**src/rtl/sumador_serie_ctrl.sv**
```systemverilog
// -----------------------------------------------------------------------------
// sumador_serie_ctrl
//   Bit-serial N-bit adder. A single 1-bit full adder (sumador_completo_1_bit)
//   is reused over N clock cycles, LSB first. The carry between bit positions
//   is held in a register. A start/busy/done handshake sequences each
//   operation: IDLE -> RUN (N cycles) -> DONE (1 cycle) -> IDLE.
//
// Ports
//   clk    in   1  system clock, rising edge
//   rst_n  in   1  asynchronous reset, active-low
//   start  in   1  request, sampled only while idle
//   a, b   in   N  operands, captured on the accepting edge
//   c_in   in   1  carry input, captured on the accepting edge
//   busy   out  1  high from the accepting edge until the end of DONE
//   done   out  1  one-cycle pulse, result valid
//   s      out  N  sum, held until the next result
//   c_out  out  1  carry out of bit N-1, held
//   ovf    out  1  signed overflow (carry into MSB xor carry out), held
// -----------------------------------------------------------------------------
module sumador_serie_ctrl #(
    parameter int N = 8
) (
    input  logic         clk,
    input  logic         rst_n,
    input  logic         start,
    input  logic [N-1:0] a,
    input  logic [N-1:0] b,
    input  logic         c_in,
    output logic         busy,
    output logic         done,
    output logic [N-1:0] s,
    output logic         c_out,
    output logic         ovf
);

    localparam int CNT_W = (N > 2) ? $clog2(N) : 1;
    localparam logic [CNT_W-1:0] CNT_LAST = CNT_W'(N - 1);
    localparam logic [CNT_W-1:0] CNT_ONE  = CNT_W'(1);

    typedef enum logic [1:0] {
        ST_IDLE = 2'd0,
        ST_RUN  = 2'd1,
        ST_DONE = 2'd2
    } state_e;

    state_e           state_q;
    logic [N-1:0]     a_sh_q;
    logic [N-1:0]     b_sh_q;
    logic [N-1:0]     res_sh_q;
    logic [N-1:0]     res_sh_d;
    logic             carry_q;
    logic [CNT_W-1:0] cnt_q;
    logic             busy_q;
    logic             done_q;
    logic [N-1:0]     s_q;
    logic             c_out_q;
    logic             ovf_q;
    logic             fa_s_s;
    logic             fa_c_s;

    sumador_completo_1_bit u_fa (
        .x_i (a_sh_q[0]),
        .y_i (b_sh_q[0]),
        .c_i (carry_q),
        .s_o (fa_s_s),
        .c_o (fa_c_s)
    );

    // New sum bit enters at the MSB end; after N shifts bit 0 sits at position 0.
    assign res_sh_d = (res_sh_q >> 1) | {fa_s_s, {(N-1){1'b0}}};

    // Sequencer: operand capture, per-bit shifting and result publication.
    always_ff @(posedge clk or negedge rst_n) begin
        if (!rst_n) begin
            state_q  <= ST_IDLE;
            a_sh_q   <= '0;
            b_sh_q   <= '0;
            res_sh_q <= '0;
            carry_q  <= 1'b0;
            cnt_q    <= '0;
            busy_q   <= 1'b0;
            done_q   <= 1'b0;
            s_q      <= '0;
            c_out_q  <= 1'b0;
            ovf_q    <= 1'b0;
        end else begin
            case (state_q)
                ST_IDLE: begin
                    done_q <= 1'b0;
                    if (start) begin
                        a_sh_q  <= a;
                        b_sh_q  <= b;
                        carry_q <= c_in;
                        cnt_q   <= '0;
                        busy_q  <= 1'b1;
                        state_q <= ST_RUN;
                    end
                end
                ST_RUN: begin
                    res_sh_q <= res_sh_d;
                    carry_q  <= fa_c_s;
                    a_sh_q   <= a_sh_q >> 1;
                    b_sh_q   <= b_sh_q >> 1;
                    cnt_q    <= cnt_q + CNT_ONE;
                    if (cnt_q == CNT_LAST) begin
                        // On the MSB step carry_q is the carry into the MSB,
                        // so overflow is that carry xor the final carry out.
                        s_q     <= res_sh_d;
                        c_out_q <= fa_c_s;
                        ovf_q   <= carry_q ^ fa_c_s;
                        done_q  <= 1'b1;
                        state_q <= ST_DONE;
                    end
                end
                ST_DONE: begin
                    done_q  <= 1'b0;
                    busy_q  <= 1'b0;
                    state_q <= ST_IDLE;
                end
                default: begin
                    done_q  <= 1'b0;
                    busy_q  <= 1'b0;
                    state_q <= ST_IDLE;
                end
            endcase
        end
    end

    assign busy  = busy_q;
    assign done  = done_q;
    assign s     = s_q;
    assign c_out = c_out_q;
    assign ovf   = ovf_q;

endmodule

// -----------------------------------------------------------------------------
// sumador_completo_1_bit
//   Combinational 1-bit full adder.
//   x_i, y_i  in  operand bits
//   c_i       in  carry in
//   s_o       out sum bit
//   c_o       out carry out
// -----------------------------------------------------------------------------
module sumador_completo_1_bit (
    input  logic x_i,
    input  logic y_i,
    input  logic c_i,
    output logic s_o,
    output logic c_o
);

    assign s_o = x_i ^ y_i ^ c_i;
    assign c_o = (x_i & y_i) | (c_i & (x_i ^ y_i));

endmodule

```
**config.mk**
```make
export PLATFORM = asap7
export DESIGN_NAME = sumador_serie_ctrl
export DESIGN_NICKNAME = d
export VERILOG_FILES = /design/src/rtl/sumador_serie_ctrl.sv
export SDC_FILE = /design/constraint.sdc
export NUM_CORES = 1
export LEC_CHECK = 0
export BUFFER_PORTS_ARGS = -buffer_cell BUFx2_ASAP7_75t_R
export CAP_MARGIN = 20
export CORE_MARGIN = 3
export CORE_UTILIZATION = 47
export CORNER = BC
export DETAILED_ROUTE_END_ITERATION = 10
export PLACE_DENSITY_LB_ADDON = 0.15
export SLEW_MARGIN = 10
export SYNTH_ARGS = -nofsm -noshare
export SYNTH_HDL_FRONTEND = slang
export SYNTH_HIERARCHICAL = 1
export SYNTH_MINIMUM_KEEP_SIZE = 0
export SYNTH_SLANG_ARGS = --single-unit
export TNS_END_PERCENT = 5
```
**constraint.sdc**
```tcl
# times in ps, capacitances in fF
create_clock -name clk -period 180 [get_ports clk]
set_input_delay 9 -clock clk [delete_from_list [all_inputs] [get_ports clk]]
set_output_delay 9 -clock clk [all_outputs]
set_load 5 [all_outputs]
```
# --- After elaboration in Yosys (flattened, before gate mapping) ---
# Index checks and enable logic that the tools add are counted.
word_totals:
  reg_bits: 42
  input_bits: 20
  output_inout_bits: 12
  word_cells: 45
op_classes:
  add_sub_neg: 1
  n_eq_ne: 4
  n_mux: 15
  bitwise_logic: 8
  reduce_logical: 6
op_table:
  columns: ["operator", "n"]
  rows:
  - ["one-hot mux 8 bit (2 select lines)", 2]
  - ["two-way mux 8 bit", 2]
  - ["bitwise OR 7 x 8 -> 8 bit", 1]
  - ["AND reduction 2 bit", 4]
  - ["one-hot mux 3 bit (2 select lines)", 1]
  - ["two-way mux 1 bit", 4]
  - ["two-way mux 2 bit", 2]
  - ["!= test 2 bit (second input constant)", 2]
  - ["one-hot mux 1 bit (2 select lines)", 2]
  - ["one-hot mux 2 bit (2 select lines)", 1]
  - ["adder 3 x 1 -> 3 bit (second input constant)", 1]
  - ["equality test 3 bit (second input constant)", 1]
  - ["two-way mux 3 bit", 1]
  - ["bitwise XOR 1 bit", 3]
  - ["AND 1 bit", 2]
  - ["equality test 2 x 1 -> 1 bit (second input constant)", 1]
  - ["zero test 2 bit", 1]
  - ["nonzero test 2 bit", 1]
  - ["inverter 1 bit", 1]
  - ["bitwise OR 1 bit", 1]

# --- Longest topological paths before layout ---
# Gate-level depths: netlist of the first run.
logic_depth:
  word_depth: 4
  ltp_mapped: 6
  ltp_nobuf: 6

# --- Cells and area by module ---
# The synthesis of the first run kept the hierarchy.
by_module_without_submodules:
  columns: ["module", "instances", "cells_each", "area_each_um2", "seq_area_each_um2"]
  rows:
  - ["sumador_serie_ctrl", 1, 193, 28.970, 15.542]
  - ["sumador_completo_1_bit", 1, 3, 0.350, 0.000]

# --- Worst setup path after synthesis of the first run ---
# No wires, ideal clock.
synth_timing:
  path_kind: "register to register"
  from: "register cnt_q[1]"
  to: "register c_out_q (netlist: c_out)"
  setup_time_ps: 14.6
  t_arrival_ps: 153.8
  required_time_ps: 165.4
  setup_slack_ps: 11.6
  stages_incl_launch_ff: 6
  n_path_buf: 1
  synth_period_minus_slack_ps: 168.4
  path_cell_list: "DFFASRHQNx1 > OR3x1 > OR3x2 > BUFx6f > NAND2x1 > OA21x2"
synth_via:
  elab_chain_cells: 2
synth_lines:
  columns: ["item", "line_no", "rtl"]
  rows:
  - ["start, declared", "52", "logic [CNT_W-1:0] cnt_q;"]
  - ["start signal, assigned", "104", "cnt_q <= cnt_q + CNT_ONE;"]
  - ["equality test 3 bit", "105", "if (cnt_q == CNT_LAST) begin"]
  - ["AND reduction 2 bit (no line)", null, null]
  - ["end signal, assigned", "109", "c_out_q <= fa_c_s;"]
  - ["end, declared", "56", "logic c_out_q;"]
# Every way passes these cells.
# A chain may end at the register's enable or synchronous reset.

# --- Worst setup path after layout of the first run ---
layout_timing:
  from: "register cnt_q[2]"
  to: "register s_q[3] (netlist: s[3])"
layout_via:
  elab_chain_cells: 2
layout_lines:
  columns: ["item", "line_no", "rtl"]
  rows:
  - ["equality test 3 bit", "105", null]
  - ["AND reduction 2 bit (no line)", null, null]
  - ["end signal, assigned", "108", "s_q <= res_sh_d;"]
  - ["end, declared", "55", "logic [N-1:0] s_q;"]
# Every way passes these cells.

==> impl_metrics.py, run 1 <==
metrics = {
    "status": {
        "status": "complete, no violations",
    },
    "floorplan": {
        "core_um2": 59.2,
        "die_y_um": 13.9,
        "num_rows": 28,
        "die-area_um2": 193,
        "ios": 32,
        "die_w_um": 13.9,
        "initial_utilization": 0.495,
    },
    "pwr": {
        "power_density_mw_per_mm2": 52400,
        "p_leak_nw": 16.9,
        "ir_drop_mv": 9.94,
    },
    "synth": {
        "avgSynthCellArea_um2": 0.150,
        "yosysWarnings": 33,
        "synth-seq-area-share": 0.530,
        "ys_ff_latch": 41,
        "synth_area_um2": 29.3,
        "netlist_instances": 196,
        "yosysUniqueCellTypes": 24,
    },
    "grt": {
        "grt_pass1_wl_um": 953,
        "grt_remaining_overflow": 0,
        "m4_usage": 0.0175,
        "gr-usage-m3": 0.0681,
        "grt_max_degree": 42,
        "first_global_vias": 1974,
        "use_m2": 0.0822,
        "busiest_layer": "M2",
        "track_usage": 0.0380,
    },
    "clock_tree": {
        "htree_levels": 2,
        "clk-insertion-delay-late_ps": 40,
        "numCtsBuffers": 5,
        "clockRootBuffer": "BUFx2",
        "clock-sinks": 41,
        "clkTransAtPathRegs_ps": 28,
        "cts_tree": "done",
        "clockBufferDepth": 2,
    },
    "timing": {
        "rsz0062_at_grt": "no",
        "tightest_slew_ps": 131,
        "finalSetupViolCount": 0,
        "max_freq_ghz": 5.81,
        "period_minus_slack_ps": 172,
        "final-max-slew-violation-count": 0,
        "hold_slack_ps": 0.0419,
        "final_hold_viol_count": 0,
        "slew_headroom": 0.590,
        "final.setup.tns_ps": 0,
        "period_share": 0.957,
        "finalClockSkew_ps": 4.39,
    },
    "route": {
        "drc": 0,
        "drt-total-wl_um": 564,
        "ant_nets": 0,
        "viasPerCell": 5.90,
        "drt_iter0_markers": 61,
        "via_count": 2078,
        "first_pass_iters": 4,
        "wl_per_cell_um": 1.60,
    },
    "worst_setup_path": {
        "endpoint_kind": "register",
        "cp_max_fo": 13,
        "path_class": "reg2reg",
        "cp.arrival_ps": 206,
        "startpoint_type": "register",
        "crit_required_ps": 214,
    },
    "layout": {
        "final_common_cell": "BUFx2",
        "drive_gt1_frac": 0.375,
        "stdcell_count": 352,
        "postLayoutCoreUtil": 0.629,
        "final_nets": 316,
        "fillers": 348,
        "antenna-diode-count": 0,
        "areaGrowthSynthToFinish_pct": 26.9,
        "multi_input_comb_area_um2": 11.1,
        "seq_area_um2": 15.5,
        "mostFrequentLayoutCells": "56 x BUFx2, 41 x DFFASRHQNx1, 41 x TIEHIx1",
    },
    "job": {
        "cap_violations": 0,
    },
    "hold_path": {
        "hold_class": "in2async",
    },
    "place": {
        "place.gp.congestion": 0.528,
        "hpwlAfterDp_um": 420,
        "dpl.cell_count": 324,
        "io_buffers": 31,
    },
}
critical path: stages, from the launching register on:
cell         delay, ps
DFFASRHQNx1         52
OR3x1               30
OR3x2               42
INVx3                9
BUFx3               20
AOI21x1              9
through the flow:
step / setup slack, ps / total power [mW] / instance area (µm²)
finish: 7.81 / 1.95 / 37.2
global route: 0.707 / 2.04 / 37.2
CTS: 6.39 / 1.96 / 37.1
detailed placement: 5.69 / 1.77 / 35.0
global placement: 6.87 / 1.76 / 35.0
floorplan: 11.6 / 1.62 / 31.1
path summary, 6_finish.rpt:
path	from	endpoint	slack [ps]	cells past startpoint
worst max register to register	cnt_q[2]	s[3]	8	5
worst max-delay path	cnt_q[2]	s[3]	8	5
min in group clk	start	cnt_q[0]	2	3
max in group asynchronous	rst_n	res_sh_q[4]	152	2
worst min-delay path	rst_n	b_sh_q[3]	0.04	2
worst min register to register	a_sh_q[5]	a_sh_q[5]	39	1
synthesized netlist by cell type:
master,number,share of area
OR3x1,15,0.045
INVx1,33,0.049
INVx3,3,0.0075
XOR2x2,1,0.0055
INVx2,1,0.0020
BUFx2,4,0.0099
OR2x2,1,0.0030
AND2x2,9,0.027
NAND2x1,4,0.012
AO21x1,6,0.018
OA211x2,14,0.056
AOI21x1,28,0.11
NOR2x1,3,0.0090
OR3x2,1,0.0035
OA21x2,9,0.031
BUFx3,5,0.015
BUFx6f,2,0.0099
AO32x1,1,0.0040
FAx1,1,0.0070
TIEHIx1,1,0.0015
OAI21x1,4,0.016
DFFASRHQNx1,41,0.53
AND3x1,8,0.024
OR4x1,1,0.0035
final cells by class:
cell class,count,share of cell area
Multi-Input combinational cell,106,0.297
Clock buffer,7,0.0165
Timing Repair Buffer,63,0.129
Tap cell,56,0.0439
Sequential cell,41,0.418
Tie cell,41,0.0482
Inverter,37,0.0462
Clock inverter,1,0.00196
layer usage:
metal	vias up	wire, µm
M1	797	-
M2	1124	210
M3	115	255
M4	40	61
M5	2	36
M6	0	0
M7	-	0
flip-flops by register name, summed over array words and instances (netlist names), 2 cells and up:
signal / count
b_sh_q: 8
a_sh_q: 8
state_q: 2
res_sh_q: 7
s: 8
cnt_q: 3
logic make-up (layout without fill, tap and decap cells):
| family | count (synthesis) | in the layout | share of synthesized area |
|---|---|---|---|
| and+or+nand+nor | 42 | 42 | 0.126 |
| xor gates and xnor gates | 1 | 1 | 0.00547 |
| DFF | 41 | 41 | 0.530 |
| other | 1 | 41 | 0.00149 |
| adders and majority gates | 1 | 1 | 0.00696 |
| buffers and inverters | 48 | 108 | 0.0935 |
| AOI/OAI and AO/OA | 62 | 62 | 0.236 |
where the power goes:
group          internal [mW]  total, mW  switching [mW]
combinational          0.511       1.05           0.536
clock                 0.0726      0.181           0.109
sequential             0.591      0.723           0.132
timing repair:
action / CTS / global route
gates resized for setup: 0 / 1
setup endpoints to repair: 1 / 1
endpoints found under the hold margin: 57 / 0
hold buffers: 19 / 0
cloned: 0 / 0
setup buffers: 1 / 0
Power figures use the tool's default switching activity.
==> run 2: changes to the inputs <==
CORE_ASPECT_RATIO = 1.25   (was unset)
==> impl_metrics.py, run 2 (same netlist as run 1, synthesis figures left out) <==
metrics = {
    "timing": {
        "max_freq_ghz": 5.83,
        "final.setup.tns_ps": 0,
        "tightest_slew_ps": 133,
        "finalSetupViolCount": 0,
        "final-max-slew-violation-count": 0,
        "final_hold_viol_count": 0,
        "slew_headroom": 0.585,
        "finalClockSkew_ps": 3.40,
        "period_share": 0.953,
        "rsz0062_at_grt": "no",
        "period_minus_slack_ps": 172,
    },
    "pwr": {
        "power_density_mw_per_mm2": 51900,
        "p_leak_nw": 16.7,
        "finalPower_mw": 1.93,
        "ir_drop_mv": 9.24,
    },
    "worst_setup_path": {
        "worst-path-buf-inv": 1,
        "rr_startpoint": "state_q[1]",
        "cpMaxStageDelayCell": "DFFASRHQNx1",
        "cpPeakStageDelay_ps": 59,
        "crit_family": "flip-flops",
        "crit_chain": "BUFx3, AND2x2, OA211x2, AOI21x1",
        "rrSetupSlack_ps": 8,
        "cp_max_fo": 17,
        "cp.arrival_ps": 197,
        "endpoint_kind": "register",
        "startpoint": "state_q[1]",
        "startpoint_type": "register",
        "path_class": "reg2reg",
        "crit_required_ps": 206,
    },
    "layout": {
        "drive_gt1_frac": 0.367,
        "final_common_cell": "BUFx2",
        "final_nets": 314,
        "areaGrowthSynthToFinish_pct": 26.8,
        "fillers": 333,
        "mostFrequentLayoutCells": "57 x BUFx2, 41 x DFFASRHQNx1, 41 x TIEHIx1",
        "antenna-diode-count": 0,
    },
    "route": {
        "viasPerCell": 5.76,
        "via_count": 2050,
        "first_pass_iters": 3,
        "drt-total-wl_um": 561,
        "wl_m2_um": 191,
        "drt_iter0_markers": 111,
        "ant_nets": 0,
        "drc": 0,
        "wl_per_cell_um": 1.58,
        "wl_m3_um": 274,
        "wl_m4_um": 62,
    },
    "hold_path": {
        "hold_start": "start",
        "hold_class": "in2reg",
    },
    "clock_tree": {
        "clock-sinks": 41,
        "clkTransAtPathRegs_ps": 26,
        "htree_levels": 2,
        "numCtsBuffers": 5,
        "cts_tree": "done",
        "clk-insertion-delay-late_ps": 38,
        "clockRootBuffer": "BUFx2",
        "clockBufferDepth": 2,
    },
    "place": {
        "place.gp.congestion": 0.511,
        "hpwlAfterDp_um": 433,
        "io_buffers": 31,
    },
    "floorplan": {
        "core_um2": 58.8,
        "die_y_um": 14.8,
        "initial_utilization": 0.499,
        "ios": 32,
        "num_rows": 31,
        "die_w_um": 13.1,
        "die-area_um2": 194,
    },
    "grt": {
        "grt_remaining_overflow": 0,
        "first_global_vias": 1975,
        "grt_pass1_wl_um": 923,
        "track_usage": 0.0360,
        "grt_max_degree": 42,
    },
    "job": {
        "cap_violations": 0,
    },
    "status": {
        "status": "complete, no violations",
    },
}
## run 2: report_power, final
group | switching [mW] | leakage (nW) | internal, mW
registers | 0.129 | 4.84 | 0.591
clock network | 0.104 | 0.348 | 0.0587
logic | 0.534 | 11.5 | 0.510
## run 2: area by class of cell
type / instances / area [µm²] / area share
repair buffers: 61 / 4.74 / 0.127
well taps: 62 / 1.81 / 0.0486
flip-flops and latches: 41 / 15.5 / 0.418
tie cells: 41 / 1.79 / 0.0482
clock buffers: 8 / 0.583 / 0.0157
inverters: 37 / 1.72 / 0.0463
multi-input cells: 106 / 11.0 / 0.296
## run 2: worst register-to-register path: cells and delay by family, from the launching register on
family	cells	stage delay, ps
flip-flops	1	59
AO/OA/AOI/OAI	2	45
AND/OR/NAND/NOR	1	30
buffers and inverters	1	25
## run 2: stage by stage
step / std cells / cell area (µm²) / hold slack (ps) / utilization / worst slack (ps)
6_report: 356 / 37.2 / 4.95 / 0.633 / 8.48
5_1_grt: 356 / 37.2 / 3.01 / 0.633 / 5.07
4_1_cts: 356 / 37.2 / 3.76 / 0.633 / 10.1
3_5_place_dp: 330 / 35.3 / 27.6 / 0.600 / 14.8
3_3_place_gp: 330 / 35.3 / 27.2 / 0.600 / 14.9
2_1_floorplan: 236 / 31.1 / -7.90 / - / 11.6
## run 2: metal layers
metal  part of all wire  vias to the layer above  track usage
M1                    -                      793            -
M2                 0.34                     1154       0.0727
M3                 0.49                       84       0.0670
M4                 0.11                       19       0.0206
M5                0.059                        0       0.0164
M6                    0                        0            0
M7                    0                        -            0
## run 2: worst paths after layout
check	cells past startpoint	end
max in group asynchronous	2	a_sh_q[7]
min	3	busy
max reg2reg	4	a_sh_q[6]
min in group asynchronous	2	res_sh_q[2]
max	4	a_sh_q[6]
min reg2reg	1	a_sh_q[6]
## run 2: what timing repair did
action | 4_1_cts | 5_1_grt
gates resized for setup | 0 | 0
hold buffers | 18 | 0
setup buffers | 0 | 0
endpoints found under the hold margin | 57 | 0
==> run 3: changes to the inputs <==
clock period = 170 ps   (was 180 ps; I/O delays follow)
==> impl_metrics.py, run 3 (same netlist as run 1, synthesis figures left out) <==
metrics = {
    "floorplan": {
        "initial_utilization": 0.499,
        "die_w_um": 13.1,
        "ios": 32,
        "core_um2": 58.8,
        "die_y_um": 14.8,
        "num_rows": 31,
        "die-area_um2": 194,
    },
    "timing": {
        "slew_headroom": 0.554,
        "final_hold_viol_count": 6,
        "tightest_slew_ps": 143,
        "period_minus_slack_ps": 164,
        "final.setup.tns_ps": 0,
        "final-max-slew-violation-count": 0,
        "rsz0062_at_grt": "yes",
        "max_freq_ghz": 6.11,
        "finalClockSkew_ps": 4.65,
        "period_share": 0.963,
        "finalSetupViolCount": 0,
        "finalWorstSetupSlack_ps": 6.28,
        "hold_slack_ps": -3.15,
    },
    "grt": {
        "grt_pass1_wl_um": 922,
        "grt_max_degree": 42,
        "grt_remaining_overflow": 0,
        "m4_usage": 0.0223,
        "busiest_layer": "M2",
        "use_m2": 0.0738,
        "track_usage": 0.0359,
        "gr-usage-m3": 0.0648,
        "first_global_vias": 1900,
    },
    "worst_setup_path": {
        "startpoint_type": "register",
        "cp.arrival_ps": 190,
        "path_class": "reg2reg",
        "crit_required_ps": 196,
        "endpoint_kind": "register",
        "cp_max_fo": 13,
        "rrSetupSlack_ps": 6,
    },
    "layout": {
        "antenna-diode-count": 0,
        "fillers": 327,
        "drive_gt1_frac": 0.377,
        "final_nets": 317,
        "mostFrequentLayoutCells": "54 x BUFx2, 41 x DFFASRHQNx1, 41 x TIEHIx1",
        "areaGrowthSynthToFinish_pct": 29.4,
        "final_area_um2": 37.9,
        "final_common_cell": "BUFx2",
    },
    "route": {
        "wl_m3_um": 265,
        "drt-total-wl_um": 561,
        "wl_per_cell_um": 1.56,
        "drc": 0,
        "drt_iter0_markers": 74,
        "wl_m2_um": 200,
        "viasPerCell": 5.67,
        "wl_m4_um": 62,
        "via_count": 2037,
        "ant_nets": 0,
        "first_pass_iters": 4,
    },
    "clock_tree": {
        "htree_levels": 2,
        "numCtsBuffers": 5,
        "cts_tree": "done",
        "clock-sinks": 41,
        "clockRootBuffer": "BUFx2",
        "clkTransAtPathRegs_ps": 29,
        "postCtsSetupBuffers": 0,
        "clk-insertion-delay-late_ps": 40,
        "clockBufferDepth": 2,
    },
    "place": {
        "place_ws_ps": 7.48,
        "dpl-instance-area_um2": 35.6,
        "place.gp.congestion": 0.503,
        "io_buffers": 31,
        "hpwlAfterDp_um": 429,
    },
    "pwr": {
        "power_density_mw_per_mm2": 56700,
        "finalPower_mw": 2.15,
        "ir_drop_mv": 11.0,
        "p_leak_nw": 17.6,
    },
    "job": {
        "cap_violations": 0,
    },
    "status": {
        "status": "finished with violations",
        "violations": "negative hold slack",
    },
    "hold_path": {
        "hold_class": "in2async",
    },
}
## run 3: changes by cell type in the layout (fill, tap and decap cells not counted), sizes merged
cell and change:
BUF +3
## run 3: layer usage
| layer | part of all wire | vias up |
|---|---|---|
| M1 | - | 799 |
| M2 | 0.36 | 1137 |
| M3 | 0.47 | 84 |
| M4 | 0.11 | 17 |
| M5 | 0.057 | 0 |
| M6 | 0 | 0 |
| M7 | 0 | - |
## run 3: worst max-delay path, stage by stage (launching register included)
cell	delay, ps
DFFASRHQNx1	55
BUFx6f	21
OR3x2	39
AND2x2	24
AOI21x1	8
## run 3: worst paths after layout
path / endpoint / cells after the start / start
max: s[4] / 4 / state_q[0]
min: cnt_q[1] / 2 / rst_n
max reg2reg: s[4] / 4 / state_q[0]
min reg2reg: b_sh_q[2] / 1 / b_sh_q[2]
max in group asynchronous: a_sh_q[4] / 2 / rst_n
min in group clk: busy / 3 / start
## run 3: final cells by class
cell class	count	area, µm²	share of cell area
sequential	41	15.5	0.410
multi-input combinational	106	11.1	0.291
timing repair buffer	64	5.06	0.133
tap	62	1.81	0.0477
tie	41	1.79	0.0473
inverter	37	1.74	0.0457
clock buffer	8	0.948	0.0250
## run 3: power breakdown
group	leakage (nW)	internal, mW	switching [mW]	total, mW
logic	12.0	0.561	0.578	1.14
clock network	0.750	0.132	0.119	0.251
registers	4.84	0.626	0.133	0.760
## run 3: per-stage QoR
step / util / instances
after floorplan: - / 236
after global placement: 0.606 / 333
after detailed placement: 0.606 / 333
after CTS: 0.644 / 359
after global routing: 0.646 / 359
final: 0.646 / 359
## run 3: what timing repair did
action | in CTS | in global routing
endpoints found under the hold margin | 57 | 0
hold buffers | 18 | 0
endpoints found under the setup margin | 0 | 14
resized for setup | 0 | 2
